File: src/rtl/trig_prm_scheduler_pkg.sv
// trig_prm_scheduler_pkg: shared state encoding, parameter-word layout and default sizes
package trig_prm_scheduler_pkg;
  localparam int DEF_DEPTH   = 8;
  localparam int DEF_DWELL_W = 16;
  localparam int MODE_BIT    = 24;
  localparam int ACTIVE_BIT  = MODE_BIT + 1;
  localparam int COUNT_MSB   = MODE_BIT - 1;
  typedef enum logic [2:0] {S_IDLE, S_LOAD, S_DWELL, S_NEXT, S_DONE} state_t;
  typedef struct packed {
    logic [31:ACTIVE_BIT+1] rsv;
    logic                   active;
    logic                   mode;
    logic [COUNT_MSB:0]     count;
  } prm_t;
endpackage

File: src/rtl/trig_prm_scheduler_table.sv
// trig_prm_table: DEPTH-entry store of {parameter word, dwell}, one write port, one combinational read port
// Ports: i_clk; i_we/i_waddr/i_wprm/i_wdwell write; i_raddr -> o_rprm/o_rdwell read.
// Contents are deliberately not reset.
module trig_prm_table
  import trig_prm_scheduler_pkg::*;
#(
  parameter int DEPTH   = DEF_DEPTH,
  parameter int AW      = 3,
  parameter int DWELL_W = DEF_DWELL_W
) (
  input  logic               i_clk,
  input  logic               i_we,
  input  logic [AW-1:0]      i_waddr,
  input  prm_t               i_wprm,
  input  logic [DWELL_W-1:0] i_wdwell,
  input  logic [AW-1:0]      i_raddr,
  output prm_t               o_rprm,
  output logic [DWELL_W-1:0] o_rdwell
);
  prm_t               r_prm   [DEPTH];
  logic [DWELL_W-1:0] r_dwell [DEPTH];
  always_ff @(posedge i_clk) begin
    if (i_we) begin
      r_prm[i_waddr]   <= i_wprm;
      r_dwell[i_waddr] <= i_wdwell;
    end
  end
  assign o_rprm   = r_prm[i_raddr];
  assign o_rdwell = r_dwell[i_raddr];
endmodule

File: src/rtl/trig_prm_scheduler.sv
// trig_prm_scheduler: playlist controller that loads trigger parameter words at frame boundaries
// Ports: i_clk, i_rst (async, active-high); i_start/i_stop run control; i_loop, i_last_idx sampled at start;
//   i_tbl_* table write; i_head_flag frame marker; o_ena/o_prm_we/o_prmeter drive the trigger generator;
//   o_busy, o_done, o_idx, o_tbl_err status. Optional macro TRIG_SCHED_WATCHDOG_EN adds o_timeout.
module trig_prm_scheduler
  import trig_prm_scheduler_pkg::*;
#(
  parameter int DEPTH   = DEF_DEPTH,
  parameter int AW      = 3,
  parameter int DWELL_W = DEF_DWELL_W
`ifdef TRIG_SCHED_WATCHDOG_EN
  , parameter logic [23:0] TIMEOUT_CYCLES = 24'd10230000
`endif
) (
  input  logic               i_clk,
  input  logic               i_rst,
  input  logic               i_start,
  input  logic               i_stop,
  input  logic               i_loop,
  input  logic [AW-1:0]      i_last_idx,
  input  logic               i_tbl_we,
  input  logic [AW-1:0]      i_tbl_addr,
  input  logic [31:0]        i_tbl_prm,
  input  logic [DWELL_W-1:0] i_tbl_dwell,
  input  logic               i_head_flag,
  output logic               o_ena,
  output logic               o_prm_we,
  output logic [31:0]        o_prmeter,
  output logic               o_busy,
  output logic               o_done,
  output logic [AW-1:0]      o_idx,
  output logic               o_tbl_err
`ifdef TRIG_SCHED_WATCHDOG_EN
  , output logic             o_timeout
`endif
);
  state_t             r_state, w_nxt;
  logic               r_head_d, r_loop, r_ena, r_prm_we, r_busy, r_done, r_tbl_err;
  logic [AW-1:0]      r_last, r_idx, w_idx_nxt;
  logic [DWELL_W-1:0] r_cnt, r_dwell, w_dwell_eff, w_rd_dwell;
  logic [DWELL_W:0]   w_cnt_inc;
  prm_t               r_prm, w_rd_prm;
  logic               w_head_edge, w_dwell_hit, w_wd_hit, w_start;

  // The read port is addressed by the index about to be loaded so the word can be registered in LOAD.
  trig_prm_table #(.DEPTH(DEPTH), .AW(AW), .DWELL_W(DWELL_W)) u_tbl (
    .i_clk    (i_clk),
    .i_we     (i_tbl_we & ~r_busy),
    .i_waddr  (i_tbl_addr),
    .i_wprm   (prm_t'(i_tbl_prm)),
    .i_wdwell (i_tbl_dwell),
    .i_raddr  (w_idx_nxt),
    .o_rprm   (w_rd_prm),
    .o_rdwell (w_rd_dwell)
  );

  assign w_head_edge = i_head_flag & ~r_head_d;
  assign w_dwell_eff = (r_dwell == '0) ? DWELL_W'(1) : r_dwell;
  assign w_cnt_inc   = {1'b0, r_cnt} + 1'b1;
  assign w_dwell_hit = w_head_edge && (w_cnt_inc >= {1'b0, w_dwell_eff});

  always_comb begin
    w_nxt     = r_state;
    w_idx_nxt = r_idx;
    w_start   = 1'b0;
    if (i_stop) w_nxt = S_IDLE;
    else begin
      case (r_state)
        S_IDLE, S_DONE: if (i_start) begin
          w_nxt     = S_LOAD;
          w_idx_nxt = '0;
          w_start   = 1'b1;
        end
        S_LOAD:  w_nxt = S_DWELL;
        S_DWELL: if (w_dwell_hit || w_wd_hit) w_nxt = S_NEXT;
        S_NEXT: begin
          w_nxt     = (r_idx != r_last || r_loop) ? S_LOAD : S_DONE;
          w_idx_nxt = (r_idx != r_last) ? r_idx + 1'b1 : '0;
        end
        default: w_nxt = S_IDLE;
      endcase
    end
  end

  // Enable drops during the first LOAD of a run (including a restart from DONE) so the generator
  // sees a fresh rising enable with the new parameters one cycle after the write strobe.
  always_ff @(posedge i_clk or posedge i_rst) begin
    if (i_rst) begin
      r_state   <= S_IDLE;
      r_head_d  <= 1'b0;
      r_loop    <= 1'b0;
      r_last    <= '0;
      r_idx     <= '0;
      r_cnt     <= '0;
      r_dwell   <= '0;
      r_prm     <= '0;
      r_ena     <= 1'b0;
      r_prm_we  <= 1'b0;
      r_busy    <= 1'b0;
      r_done    <= 1'b0;
      r_tbl_err <= 1'b0;
    end else begin
      r_state   <= w_nxt;
      r_head_d  <= i_head_flag;
      r_prm_we  <= (w_nxt == S_LOAD);
      r_busy    <= (w_nxt == S_LOAD) || (w_nxt == S_DWELL) || (w_nxt == S_NEXT);
      r_done    <= (r_state == S_NEXT) && (w_nxt == S_DONE);
      r_tbl_err <= i_tbl_we & r_busy;
      r_ena     <= (w_nxt == S_IDLE || w_start) ? 1'b0 : (w_nxt == S_DWELL) ? 1'b1 : r_ena;
      if (w_start) begin
        r_loop <= i_loop;
        r_last <= i_last_idx;
      end
      if (w_nxt == S_LOAD) begin
        r_idx   <= w_idx_nxt;
        r_prm   <= w_rd_prm;
        r_dwell <= w_rd_dwell;
        r_cnt   <= '0;
      end else if (r_state == S_DWELL && w_head_edge && r_cnt != '1) r_cnt <= r_cnt + 1'b1;
    end
  end

`ifdef TRIG_SCHED_WATCHDOG_EN
  logic [23:0] r_wd;
  logic        r_timeout;
  // Mode-0 entries never raise the head flag, so a stalled frame counter is forced onward.
  assign w_wd_hit  = (r_state == S_DWELL) && (r_wd == TIMEOUT_CYCLES - 24'd1);
  assign o_timeout = r_timeout;
  always_ff @(posedge i_clk or posedge i_rst) begin
    if (i_rst) begin
      r_wd      <= '0;
      r_timeout <= 1'b0;
    end else begin
      r_wd      <= (r_state == S_DWELL && w_nxt == S_DWELL && !w_head_edge) ? r_wd + 1'b1 : '0;
      r_timeout <= w_start ? 1'b0 : (r_timeout | (w_wd_hit && w_nxt == S_NEXT));
    end
  end
`else
  assign w_wd_hit = 1'b0;
`endif

  assign o_ena     = r_ena;
  assign o_prm_we  = r_prm_we;
  assign o_prmeter = r_prm;
  assign o_busy    = r_busy;
  assign o_done    = r_done;
  assign o_idx     = r_idx;
  assign o_tbl_err = r_tbl_err;
endmodule
File: config.mk
export PLATFORM = asap7
export DESIGN_NAME = trig_prm_scheduler
export DESIGN_NICKNAME = d
export VERILOG_FILES = /design/src/rtl/trig_prm_scheduler_pkg.sv /design/src/rtl/trig_prm_scheduler_table.sv /design/src/rtl/trig_prm_scheduler.sv
export SDC_FILE = /design/constraint.sdc
export NUM_CORES = 1
export LEC_CHECK = 0
export ABC_AREA = 1
export BUFFER_PORTS_ARGS = -buffer_cell BUFx2_ASAP7_75t_R
export CAP_MARGIN = 20
export CORE_ASPECT_RATIO = 1.25
export CORE_MARGIN = 1.2
export CORE_UTILIZATION = 56
export CORNER = TC
export DETAILED_ROUTE_END_ITERATION = 7
export PLACE_DENSITY = 0.81
export REMOVE_ABC_BUFFERS = 1
export SLEW_MARGIN = 25
export SYNTH_ARGS = -nofsm -noshare
export SYNTH_HDL_FRONTEND = slang
export SYNTH_HIERARCHICAL = 1
export SYNTH_MINIMUM_KEEP_SIZE = 0
export SYNTH_SLANG_ARGS = --single-unit
export TNS_END_PERCENT = 5
File: constraint.sdc
# times in ps, capacitances in fF
create_clock -name i_clk -period 440 [get_ports i_clk]
set_input_delay 66 -clock i_clk [delete_from_list [all_inputs] [get_ports i_clk]]
set_output_delay 66 -clock i_clk [all_outputs]
set_load 0.5 [all_outputs]
-- After elaboration in Yosys (flattened, before gate mapping)
Memories as Yosys holds them, arrays and structs flattened. A register that Yosys moved wholly into a read port is not among the register bits.
Index checks and enable logic that the tools add are counted.
- RAM bits: 384
- register bits after elaboration: 32
- memories: 2
- input port bits: 61
- output and inout port bits: 40
- word-level logic and storage cells: 65
- reductions and logical operators: 14
- bitwise operators: 5
- equal/unequal tests: 10
- order comparisons: 1
- add/subtract/negate cells: 3
- muxes and demuxes: 19
- memories (name ; depth ; width ; rd ports ; clocked after memory_dff ; write ports ; line ; source):
    u_tbl.r_prm ; 8 ; 32 ; 1 ; 1 ; 1 ; trig_prm_scheduler_table.sv:20 ; prm_t r_prm [DEPTH];
    u_tbl.r_dwell ; 8 ; 16 ; 1 ; 1 ; 1 ; trig_prm_scheduler_table.sv:21 ; logic [DWELL_W-1:0] r_dwell [DEPTH];
- operators by type and width (operator ; number):
    16-bit 2-to-1 mux ; 3
    3-bit 2-to-1 mux ; 7
    16-bit by 1-bit adder with 17-bit output, second input constant ; 1
    17-bit by 16-bit >= comparator with 1-bit output ; 1
    16-bit by 1-bit adder with 16-bit output, second input constant ; 1
    16-bit zero test ; 1
    16-bit inequality test, second input constant ; 1
    3-bit by 2-bit equality test with 1-bit output, second input constant ; 4
    3-bit one-hot mux with 4 select lines ; 1
    1-bit 2-to-1 mux ; 7
    3-bit by 1-bit equality test with 1-bit output, second input constant ; 2
    3-bit equality test, second input constant ; 2
    3-bit zero test ; 2
    3-bit one-hot mux with 2 select lines ; 1
    1-bit logical AND ; 4
    1-bit logical OR ; 4
    2-bit nonzero test ; 2
    3-bit by 1-bit adder with 3-bit output, second input constant ; 1
    1-bit AND ; 3
    3-bit inequality test ; 1
    1-bit inverter ; 2
    2-bit OR reduction ; 1

-- Logic depth before layout (Yosys ltp)
Gate-level depths: netlist of run 1.
- depth after elaboration: 10
- gate-level depth with buffers: 18
- depth with buffers taken out: 16

-- Cells and area by module
The synthesis of run 1 kept the hierarchy.
- modules (own cells, without submodules) (module ; times used ; seq. area each (µm²) ; area an instance (µm²) ; cells each):
    trig_prm_table ; 1 ; 111.974 ; 284.864 ; 2286
    trig_prm_scheduler ; 1 ; 30.326 ; 74.227 ; 554

-- Least setup slack after synthesis of run 1
Ideal clock, no wire load.
- path type: register -> register
- start point: register r_cnt[1]
- end point: register, netlist name o_prmeter[0]
- required time: 413.1 ps
- data arrival time: 439.8 ps
- library setup time: 26.9 ps
- period minus slack after synthesis: 466.8 ps
- path slack: -26.8 ps
- cell stages (with the launch flop): 17
- buffers on the path: 2
- path through: DFFASRHQNx1 NOR2x2 NAND2x2 NOR2x2 NAND2x2 NOR2x1 NOR2x1 XOR2x2 NAND2x1 NOR2x1 NAND2x1 AOI21x1 OAI21x1 NOR2x2 BUFx6f BUFx6f OAI21x1
- longest elaborated chain between the ends: 7
- ends and longest elaborated chain (what ; line ; source):
    start, declared ; trig_prm_scheduler.sv:40 ; logic [DWELL_W-1:0] r_cnt, r_dwell, w_dwell_eff, w_rd_dwell;
    start signal, assigned ; trig_prm_scheduler.sv:119 ; end else if (r_state == S_DWELL && w_head_edge && r_cnt != '1) r_cnt <= r_cnt + 1'b1;
    16-bit by 1-bit adder with 17-bit output ; trig_prm_scheduler.sv:59 ; assign w_cnt_inc = {1'b0, r_cnt} + 1'b1;
    17-bit by 16-bit >= comparator with 1-bit output ; trig_prm_scheduler.sv:60 ; assign w_dwell_hit = w_head_edge && (w_cnt_inc >= {1'b0, w_dwell_eff});
    1-bit logical AND ; trig_prm_scheduler.sv:60 ;
    3-bit 2-to-1 mux ; trig_prm_scheduler.sv:75 ; S_DWELL: if (w_dwell_hit || w_wd_hit) w_nxt = S_NEXT;
    3-bit one-hot mux with 4 select lines ; trig_prm_scheduler.sv:68 ; case (r_state)
    3-bit 2-to-1 mux ; trig_prm_scheduler.sv:66 ; if (i_stop) w_nxt = S_IDLE;
    3-bit by 1-bit equality test with 1-bit output ; trig_prm_scheduler.sv:114 ; if (w_nxt == S_LOAD) begin
Every way passes these cells.
A chain may end at the register's enable or synchronous reset.

-- Worst setup path after layout of run 1
- start point: register r_cnt[1]
- end point: register r_dwell[6], read port of u_tbl.r_dwell
- longest elaborated chain between the ends: 7
- ends and longest elaborated chain (what ; line):
    16-bit by 1-bit adder with 17-bit output ; trig_prm_scheduler.sv:59
    17-bit by 16-bit >= comparator with 1-bit output ; trig_prm_scheduler.sv:60
    1-bit logical AND ; trig_prm_scheduler.sv:60
    3-bit 2-to-1 mux ; trig_prm_scheduler.sv:75
    3-bit one-hot mux with 4 select lines ; trig_prm_scheduler.sv:68
    3-bit 2-to-1 mux ; trig_prm_scheduler.sv:66
    3-bit by 1-bit equality test with 1-bit output ; trig_prm_scheduler.sv:114
    end, declared ; trig_prm_scheduler.sv:40
Every way passes these cells.

==> results of run 1 <==
cells in the final DEF, fill, tap and decap left out, drive strengths merged:
master	Yosys	routed
NAND3	12	12
OR2	96	96
DFFHQN	384	384
BUF	179	326
AND3	9	9
OAI22	1	1
AO21	208	208
INV	344	349
NOR3	4	4
DFFASRHQN	80	80
TIEHI	1	80
XOR2	12	12
AOI21	117	117
OAI21	282	282
OR3	8	8
NAND2	441	441
NOR2	345	345
OR4	2	2
AND2	115	115
OA21	194	194
XNOR2	4	4
AND5	1	1
MAJ	1	1
synthesized netlist by cell type, types with 4 or more instances:
cell         number
XNOR2x2           4
NAND2x2          12
OR2x2            96
BUFx3            71
AO21x2           98
DFFASRHQNx1      80
AND2x2          113
INVx2             7
NAND2x1         429
OA21x2          194
BUFx2            38
DFFHQNx1        384
AND3x1            9
NOR2x1          335
AOI21x1         117
BUFx4f           14
NAND3x1          10
BUFx12f           7
OAI21x1         282
BUFx6f           47
OR3x1             8
XOR2x2           11
AO21x1          110
INVx1           337
NOR3x1            4
NOR2x2           10
cells by family (layout without fill, tap and decap cells):
group | after synthesis | in the layout
and+or+nand+nor | 1033 | 1033
AOI/OAI and AO/OA | 802 | 802
buffers and inverters | 523 | 675
DFF | 464 | 464
xor gates and xnor gates | 16 | 16
adders and majority gates | 1 | 1
other | 1 | 80
critical path, stage by stage, from the launching register on:
cell,delay (ps)
DFFASRHQNx1,69
NOR2x2,26
NAND3x2,35
NOR2x2,32
AOI21x1,32
OAI21x1,19
NAND2x1,18
NOR2x1,15
NAND2x1,17
NOR2x1,14
NAND2x1,14
AOI21x1,12
OAI21x1,23
NOR2x2,21
BUFx12f,25
BUFx6f,27
NAND2x1,17
OAI21x1,13
metal layers:
layer  vias to the layer above  track usage
M1                        9198            -
M2                       12688        0.239
M3                        1047        0.224
M4                         112       0.0141
M5                           0       0.0146
M6                           0            0
M7                           -            0
how the worst max path moves through the flow:
stage	startpoint	endpoint	slack (ps)	cells after the start
CTS	r_cnt[1]	r_dwell[6]	-11	16
global placement	r_cnt[0]	o_prmeter[31]	-5	16
detailed placement	r_cnt[3]	o_prmeter[2]	-17	15
finish	r_cnt[1]	r_dwell[6]	-13	17
floorplan	o_idx[1]	o_prmeter[0]	-1315	11
global route	r_cnt[1]	o_prmeter[5]	-32	17
flip-flops by register name, indices dropped and copies added (netlist names), 3 cells and up:
register,cells
u_tbl/r_dwell,128
r_last,3
r_cnt,16
o_idx,3
u_tbl/r_prm,256
r_state,3
r_dwell,16
o_prmeter,32
report_power, final:
part | internal (mW) | switching (mW)
Sequential | 1.76 | 0.193
Combinational | 0.694 | 0.672
Clock | 0.491 | 0.426
Total | 2.94 | 1.29
per-stage QoR:
stage	hold WS (ps)	cells	setup TNS, ps
after floorplan	54.9	2740	-63889
after global placement	56.8	3166	-38.6
after detailed placement	56.9	3166	-397
after CTS	0.135	3271	-331
after global routing	3.57	3279	-1520
final	5.68	3279	-406
final cells by class:
class / instances / area (um^2) / share of cell area
clock buffer: 39 / 10.3 / 0.0265
clock inverter: 5 / 0.321 / 0.000829
inverter: 344 / 15.3 / 0.0395
multi-input combinational: 1852 / 182 / 0.471
sequential: 464 / 142 / 0.368
tap: 208 / 6.07 / 0.0157
tie: 80 / 3.50 / 0.00904
timing repair buffer: 287 / 26.9 / 0.0696
timing repair:
item / CTS / global route
pin swaps: 2 / 2
setup endpoints to repair: 51 / 68
hold buffers: 56 / 2
resized for setup: 7 / 6
setup buffers: 5 / 5
cloned: 0 / 1
endpoints found under the hold margin: 220 / 5
==> qor.csv, run 1 <==
metric,value,unit
Most used DFF post-synth,DFFHQNx1,
worst flop-to-flop path startpoint,r_cnt[1],
post-layout util,0.611,
Worst Slack Setup Final,-12.5,ps
Layout area overhead,7.78,%
nets@finish,3114,
WL M4,537,um
Ant. Diodes,0,
M3 wire len,3360,um
WL M2,2490,um
Final Power,4.24,mW
vias in the first global route,21969,
total vias in the final route,23045,
Worst Reg-to-Reg Cells,17,
Final setup viols,51,
final period utilization,1.03,
Tightest Pin Transition,202,ps
Final Skew,11.9,ps
simple-gate area share of the yosys netlist,0.260,
"flops & latches, synth",464,
highest metal used,M5,
Yosys top cell area share,0.312,
1st-pass router iterations,4,
"area leader, netlist",DFFHQNx1,
ratio of cells with drive above 1 in the final layout,0.289,
CTS root buf,BUFx8,
H-tree Lvls,1,
cell area after layout,387,um^2
worst hold path class,in -> async,
synthesized cell area,359,um^2
DR iter-0 viols,410,
Port Buf Inserts,100,
clock sinks,464,
Worst-path clk slew,17,ps
largest family of logic cells by synthesized area,simple AND/OR/NAND/NOR gates,
io pins,101,
Congestion Overflow GR,0,
number of library cell types mapped by synthesis,36,
Syn Inst Count,2840,
pre-CTS setup slack,-17.1,ps
crit end category,register,
Initial Util,0.567,
Via density,7.03,
clock tree buffer depth,3,
CTS tree,built,
GP Congestion,0.551,
Startpoint Class,register,
post-DP HPWL,4460,um
Compound-Gate Fraction of Synth Area,0.240,
YS warnings,33,
first-pass GRT wire length,10500,um
RSZ-0062 raised after global routing,yes,
power per cell area,10900,nW/um^2
R2R Path End,r_dwell[6],
total track usage,0.102,
DRT antenna net count,0,
minimum clock period,453,ps
final wirelength,6500,um
placed cell area,370,um^2
Die Y,30.7,um
row cnt,104,
largest net degree at the start of global routing,97,
Die X,25.0,um
fin. max-slew vios,0,
routed len/inst,1.98,um
fmax,2.21,GHz
VDD IR max,4.46,mV
CORE AREA,634,um^2
P_leak,338,nW
Max Cap Viol,0,
failing checks,setup timing,
synth top area cells,"DFFHQNx1 (31%), NAND2x1 (10%), OAI21x1 (9.2%)",
"Worst Path Class, Setup",reg -> reg,
fillcell total,3150,
crit path max fanout,10,
adder-cell share of the synthesized area,0.000365,
Worst slew margin,0.369,
die area,769,um^2
status,"finished, violations left",
final hold vios,0,
sequential fraction of the synthesis area,0.396,
Worst Path Required,523,ps
number of buffers created by CTS,24,
asr flop ratio synth,0.172,
Clock Latency Late Sink,98,ps
XOR/XNOR share of the synthesized area,0.00719,
R2R Setup Slk,-13,ps
drt drc,0,
mean post-synth cell area,0.126,um^2
Critical Path AT,536,ps
No activity file was read; power rests on OpenSTA's default activity.
==> inputs of run 2 (changes only) <==
Settings changed: CORE_ASPECT_RATIO 1.25 to 0.7, CORE_MARGIN 1.2 to 1.5, CORE_UTILIZATION 56 to 65, PLACE_DENSITY 0.81 to 0.88.
Clock period 440 ps to 550 ps, I/O delays scaled along.
==> qor.csv, run 2 (synthesis results as in run 1) <==
metric,value,unit
post-DP HPWL,4390,um
Via density,7.23,
io pins,101,
row cnt,72,
crit path max fanout,36,
cell mode on critical path,OAI21x1,
Worst slew margin,0.350,
first-pass GRT wire length,10400,um
clock sinks,464,
vias in the first global route,21158,
fmax,1.86,GHz
Initial Util,0.658,
Worst-path clk slew,17,ps
Worst Path Required,635,ps
Largest Register,u_tbl/r_prm,
DR iter-0 viols,455,
status,"complete, no violations",
"most common cell after layout, fill and taps aside",NAND2x1,
Critical Path AT,622,ps
Final setup viols,0,
Startpoint Class,register,
fin. max-slew vios,0,
Largest register FFs,256,
post-layout util,0.684,
cells along the critical path,"NOR2x2, NAND2x2, NOR2x2, NAND2x2, OAI21x1, NAND3x1, OAI21x1, INVx1, OAI21x1, AOI21x1, AOI21x1, OAI21x1, NOR2x2, BUFx10, NAND2x1, OAI21x1",
total track usage,0.111,
max incr delay on CP,79,ps
number of buffers created by CTS,24,
"Worst Path Class, Setup",reg -> reg,
GP Congestion,0.572,
Worst Slack Setup Final,13.6,ps
Max Cap Viol,0,
final hold vios,0,
Ant. Diodes,0,
VDD IR max,4.06,mV
final period utilization,0.975,
CORE AREA,546,um^2
post-CTS sizing,0,
RSZ-0062 raised after global routing,no,
Tightest Pin Transition,208,ps
total vias in the final route,22646,
die area,705,um^2
largest net degree at the start of global routing,60,
worst hold path class,in -> reg,
Die Y,22.7,um
pre-CTS setup slack,32.4,ps
Crit path max-delay family,simple AND/OR/NAND/NOR gates,
1st-pass router iterations,4,
minimum clock period,536,ps
Worst Path Buf+Inv,2,
crit end category,register,
drt drc,0,
routed len/inst,2.08,um
Final Skew,10.4,ps
power per cell area,8880,nW/um^2
Slowest cell on crit path,DFFASRHQNx1,
Layout area overhead,3.99,%
P_leak,314,nW
fin cells,3131,
CTS root buf,BUFx8,
ratio of cells with drive above 1 in the final layout,0.259,
Clock Latency Late Sink,99,ps
clock tree buffer depth,3,
Congestion Overflow GR,0,
Port Buf Inserts,100,
DRT antenna net count,0,
final wirelength,6500,um
CTS tree,built,
H-tree Lvls,1,
nets@finish,2993,
DP Cell Count,3082,
Die X,31.1,um
"commonest non-fill, non-tap cells in the layout","NAND2x1 (429), DFFHQNx1 (384), INVx1 (336), NOR2x1 (335), OAI21x1 (282)",
## run 2: final timing paths
path                          startpoint             to  slack (ps)  depth (start not counted)
max                             r_cnt[2]  o_prmeter[11]          14                         16
min                               i_loop         r_loop           7                          2
max reg2reg                     r_cnt[2]  o_prmeter[11]          14                         16
min reg2reg                o_prmeter[20]  o_prmeter[20]          56                          1
max in group asynchronous          i_rst   o_prmeter[8]         406                          3
min in group asynchronous          i_rst  o_prmeter[17]          10                          2
## run 2: final cells by class
class	count	area, um^2
multi-input combinational	1852	182
fill	2692	172
sequential	464	142
inverter	344	15.3
timing repair buffer	166	14.8
clock buffer	38	9.16
tap	181	5.28
tie	80	3.50
clock inverter	6	1.05
## run 2: stage by stage
step / power, mW / hold slack, ps / area, um^2 / TNS (ps)
2_1_floorplan: 2.65 / 54.9 / 343 / -58079
3_3_place_gp: 2.63 / 56.8 / 363 / 0
3_5_place_dp: 2.65 / 56.6 / 363 / 0
4_1_cts: 3.32 / 0.188 / 373 / 0
5_1_grt: 3.41 / 0.606 / 373 / 0
6_report: 3.32 / 7.26 / 373 / 0
## run 2: repair_timing
| action | CTS | global route |
|---|---|---|
| hold endpoints to repair | 1 | 3 |
| endpoints found under the setup margin | 0 | 7 |
| hold buffers | 1 | 3 |
| setup buffers | 0 | 1 |
## run 2: report_power, final
group	internal [mW]	switching, mW	total, mW	leakage, nW
logic	0.529	0.517	1.05	199
registers	1.41	0.167	1.57	99.9
clock network	0.350	0.347	0.697	14.8
total	2.29	1.03	3.32	314
## run 2: per-layer routing
layer,global-route usage,wire length [um]
M7,0,0
M6,0,0
M5,0.0184,170
M4,0.0186,644
M3,0.232,3210
M2,0.267,2470
==> inputs of run 3 (changes only) <==
Settings changed: CAP_MARGIN 20 to 40, RECOVER_POWER from default to 100.
==> qor.csv, run 3 (synthesis results as in run 1) <==
metric,value,unit
Via density,7.23,
total vias in the final route,22663,
Worst slew margin,0.0413,
cells along the critical path,"NOR2x2, NAND2x2, NOR2x2, NAND2x2, OAI21x1, NAND3x1, OAI21x1, INVx1, OAI21x1, AOI21x1, AOI21x1, OAI21x1, NOR2x2, BUFx10, NAND2x1, OAI21x1",
routed len/inst,2.07,um
die area,705,um^2
largest net degree at the start of global routing,60,
io pins,101,
Min-Delay Endpoint,r_loop,
Initial Util,0.658,
DR iter-0 viols,462,
R2R Setup Slk,18,ps
GP Congestion,0.572,
Worst Path Required,635,ps
cell area after layout,372,um^2
final wirelength,6500,um
placed cell area,363,um^2
post-CTS sizing,0,
nets@finish,2996,
vias in the first global route,21158,
max incr delay on CP,79,ps
fmax,1.88,GHz
crit path max fanout,36,
Max Cap Viol,0,
cell mode on critical path,OAI21x1,
fin. max-slew vios,0,
Congestion Overflow GR,0,
Worst Reg-to-Reg Cells,16,
start point of the worst hold path,i_loop,
Startpoint Class,register,
"Worst Path Class, Setup",reg -> reg,
Final Power,3.31,mW
Worst-path clk slew,18,ps
RSZ-0062 raised after global routing,no,
number of buffers created by CTS,24,
WHS Path Cells,2,
power per cell area,8910,nW/um^2
Final Skew,9.99,ps
R2R Path End,o_prmeter[11],
crit end category,register,
row cnt,72,
final period utilization,0.966,
Tightest Pin Transition,307,ps
DRT antenna net count,0,
Critical Path AT,616,ps
Layout area overhead,3.55,%
clock tree buffer depth,3,
Largest register FFs,256,
total track usage,0.111,
P_leak,309,nW
"commonest non-fill, non-tap cells in the layout","NAND2x1 (438), DFFHQNx1 (384), INVx1 (337), NOR2x1 (336), OAI21x1 (282)",
Slowest cell on crit path,DFFASRHQNx1,
post-DP HPWL,4390,um
Ant. Diodes,0,
VDD IR max,4.06,mV
clock sinks,464,
1st-pass router iterations,4,
Die Y,22.7,um
status,"complete, no violations",
CORE AREA,546,um^2
worst hold path class,in -> reg,
Final setup viols,0,
"most common cell after layout, fill and taps aside",NAND2x1,
first-pass GRT wire length,10400,um
minimum clock period,532,ps
Clock Latency Late Sink,99,ps
CTS tree,built,
H-tree Lvls,1,
ratio of cells with drive above 1 in the final layout,0.256,
fillcell total,2723,
Port Buf Inserts,100,
final hold vios,0,
drt drc,0,
CTS root buf,BUFx8,
Die X,31.1,um
Largest Register,u_tbl/r_prm,
worst flop-to-flop path startpoint,r_cnt[2],
==> run 3: cell types whose count changed in the layout (fill, tap and decap cells not counted), sizes merged <==
cell,change
BUF,+3
==> run 3: power breakdown <==
part | internal (mW) | switching, mW
clock network | 0.350 | 0.347
logic | 0.527 | 0.516
registers | 1.41 | 0.167
==> run 3: metrics by stage <==
step,worst slack (ps),TNS [ps],cells,hold slack (ps),utilization
after floorplan,-1206,-58079,2740,54.9,-
after global placement,49.0,0,3082,56.8,0.665
after detailed placement,32.4,0,3082,56.6,0.665
after CTS,35.1,0,3127,0.188,0.684
final,18.5,0,3134,6.76,0.681
after global routing,1.50,0,3134,0.611,0.681
==> run 3: cell type report <==
cell class	count	area, um^2	share of cell area
clock buffer	38	9.16	0.0246
clock inverter	6	1.05	0.00282
inverter	344	15.3	0.0411
multi-input combinational	1852	181	0.488
sequential	464	142	0.383
tap	181	5.28	0.0142
tie	80	3.50	0.00941
timing repair buffer	169	13.8	0.0372
==> run 3: repair_timing <==
item                                    in CTS  in global routing
hold endpoints to repair                     1                  7
setup buffers                                0                  1
endpoints found under the setup margin       0                  7
hold buffers                                 1                  4
==> run 3: worst max path at each step <==
| stage | slack [ps] | start | endpoint |
|---|---|---|---|
| 3_5_place_dp | 32 | r_cnt[1] | r_dwell[6] |
| 6_report | 18 | r_cnt[2] | o_prmeter[11] |
| 5_1_grt | 2 | r_cnt[2] | o_prmeter[18] |
| 3_3_place_gp | 49 | r_cnt[1] | r_dwell[10] |
| 2_1_floorplan | -1206 | i_stop | o_prmeter[0] |
| 4_1_cts | 35 | r_cnt[1] | r_dwell[2] |
==> run 3: per-layer routing <==
metal	vias up	global-route usage	routed length (um)
M1	8963	-	-
M2	12374	0.267	2480
M7	-	0	0
M4	142	0.0186	651
M3	1184	0.232	3200
M6	0	0	0
M5	0	0.0184	170
==> run 3: worst max-delay path, delay by kind of cell, from the launching register on <==
| kind | cells | cell delay [ps] |
|---|---|---|
| AND/OR/NAND/NOR | 7 | 213 |
| AO/OA/AOI/OAI | 7 | 138 |
| flip-flops | 1 | 79 |
| buffers and inverters | 2 | 46 |
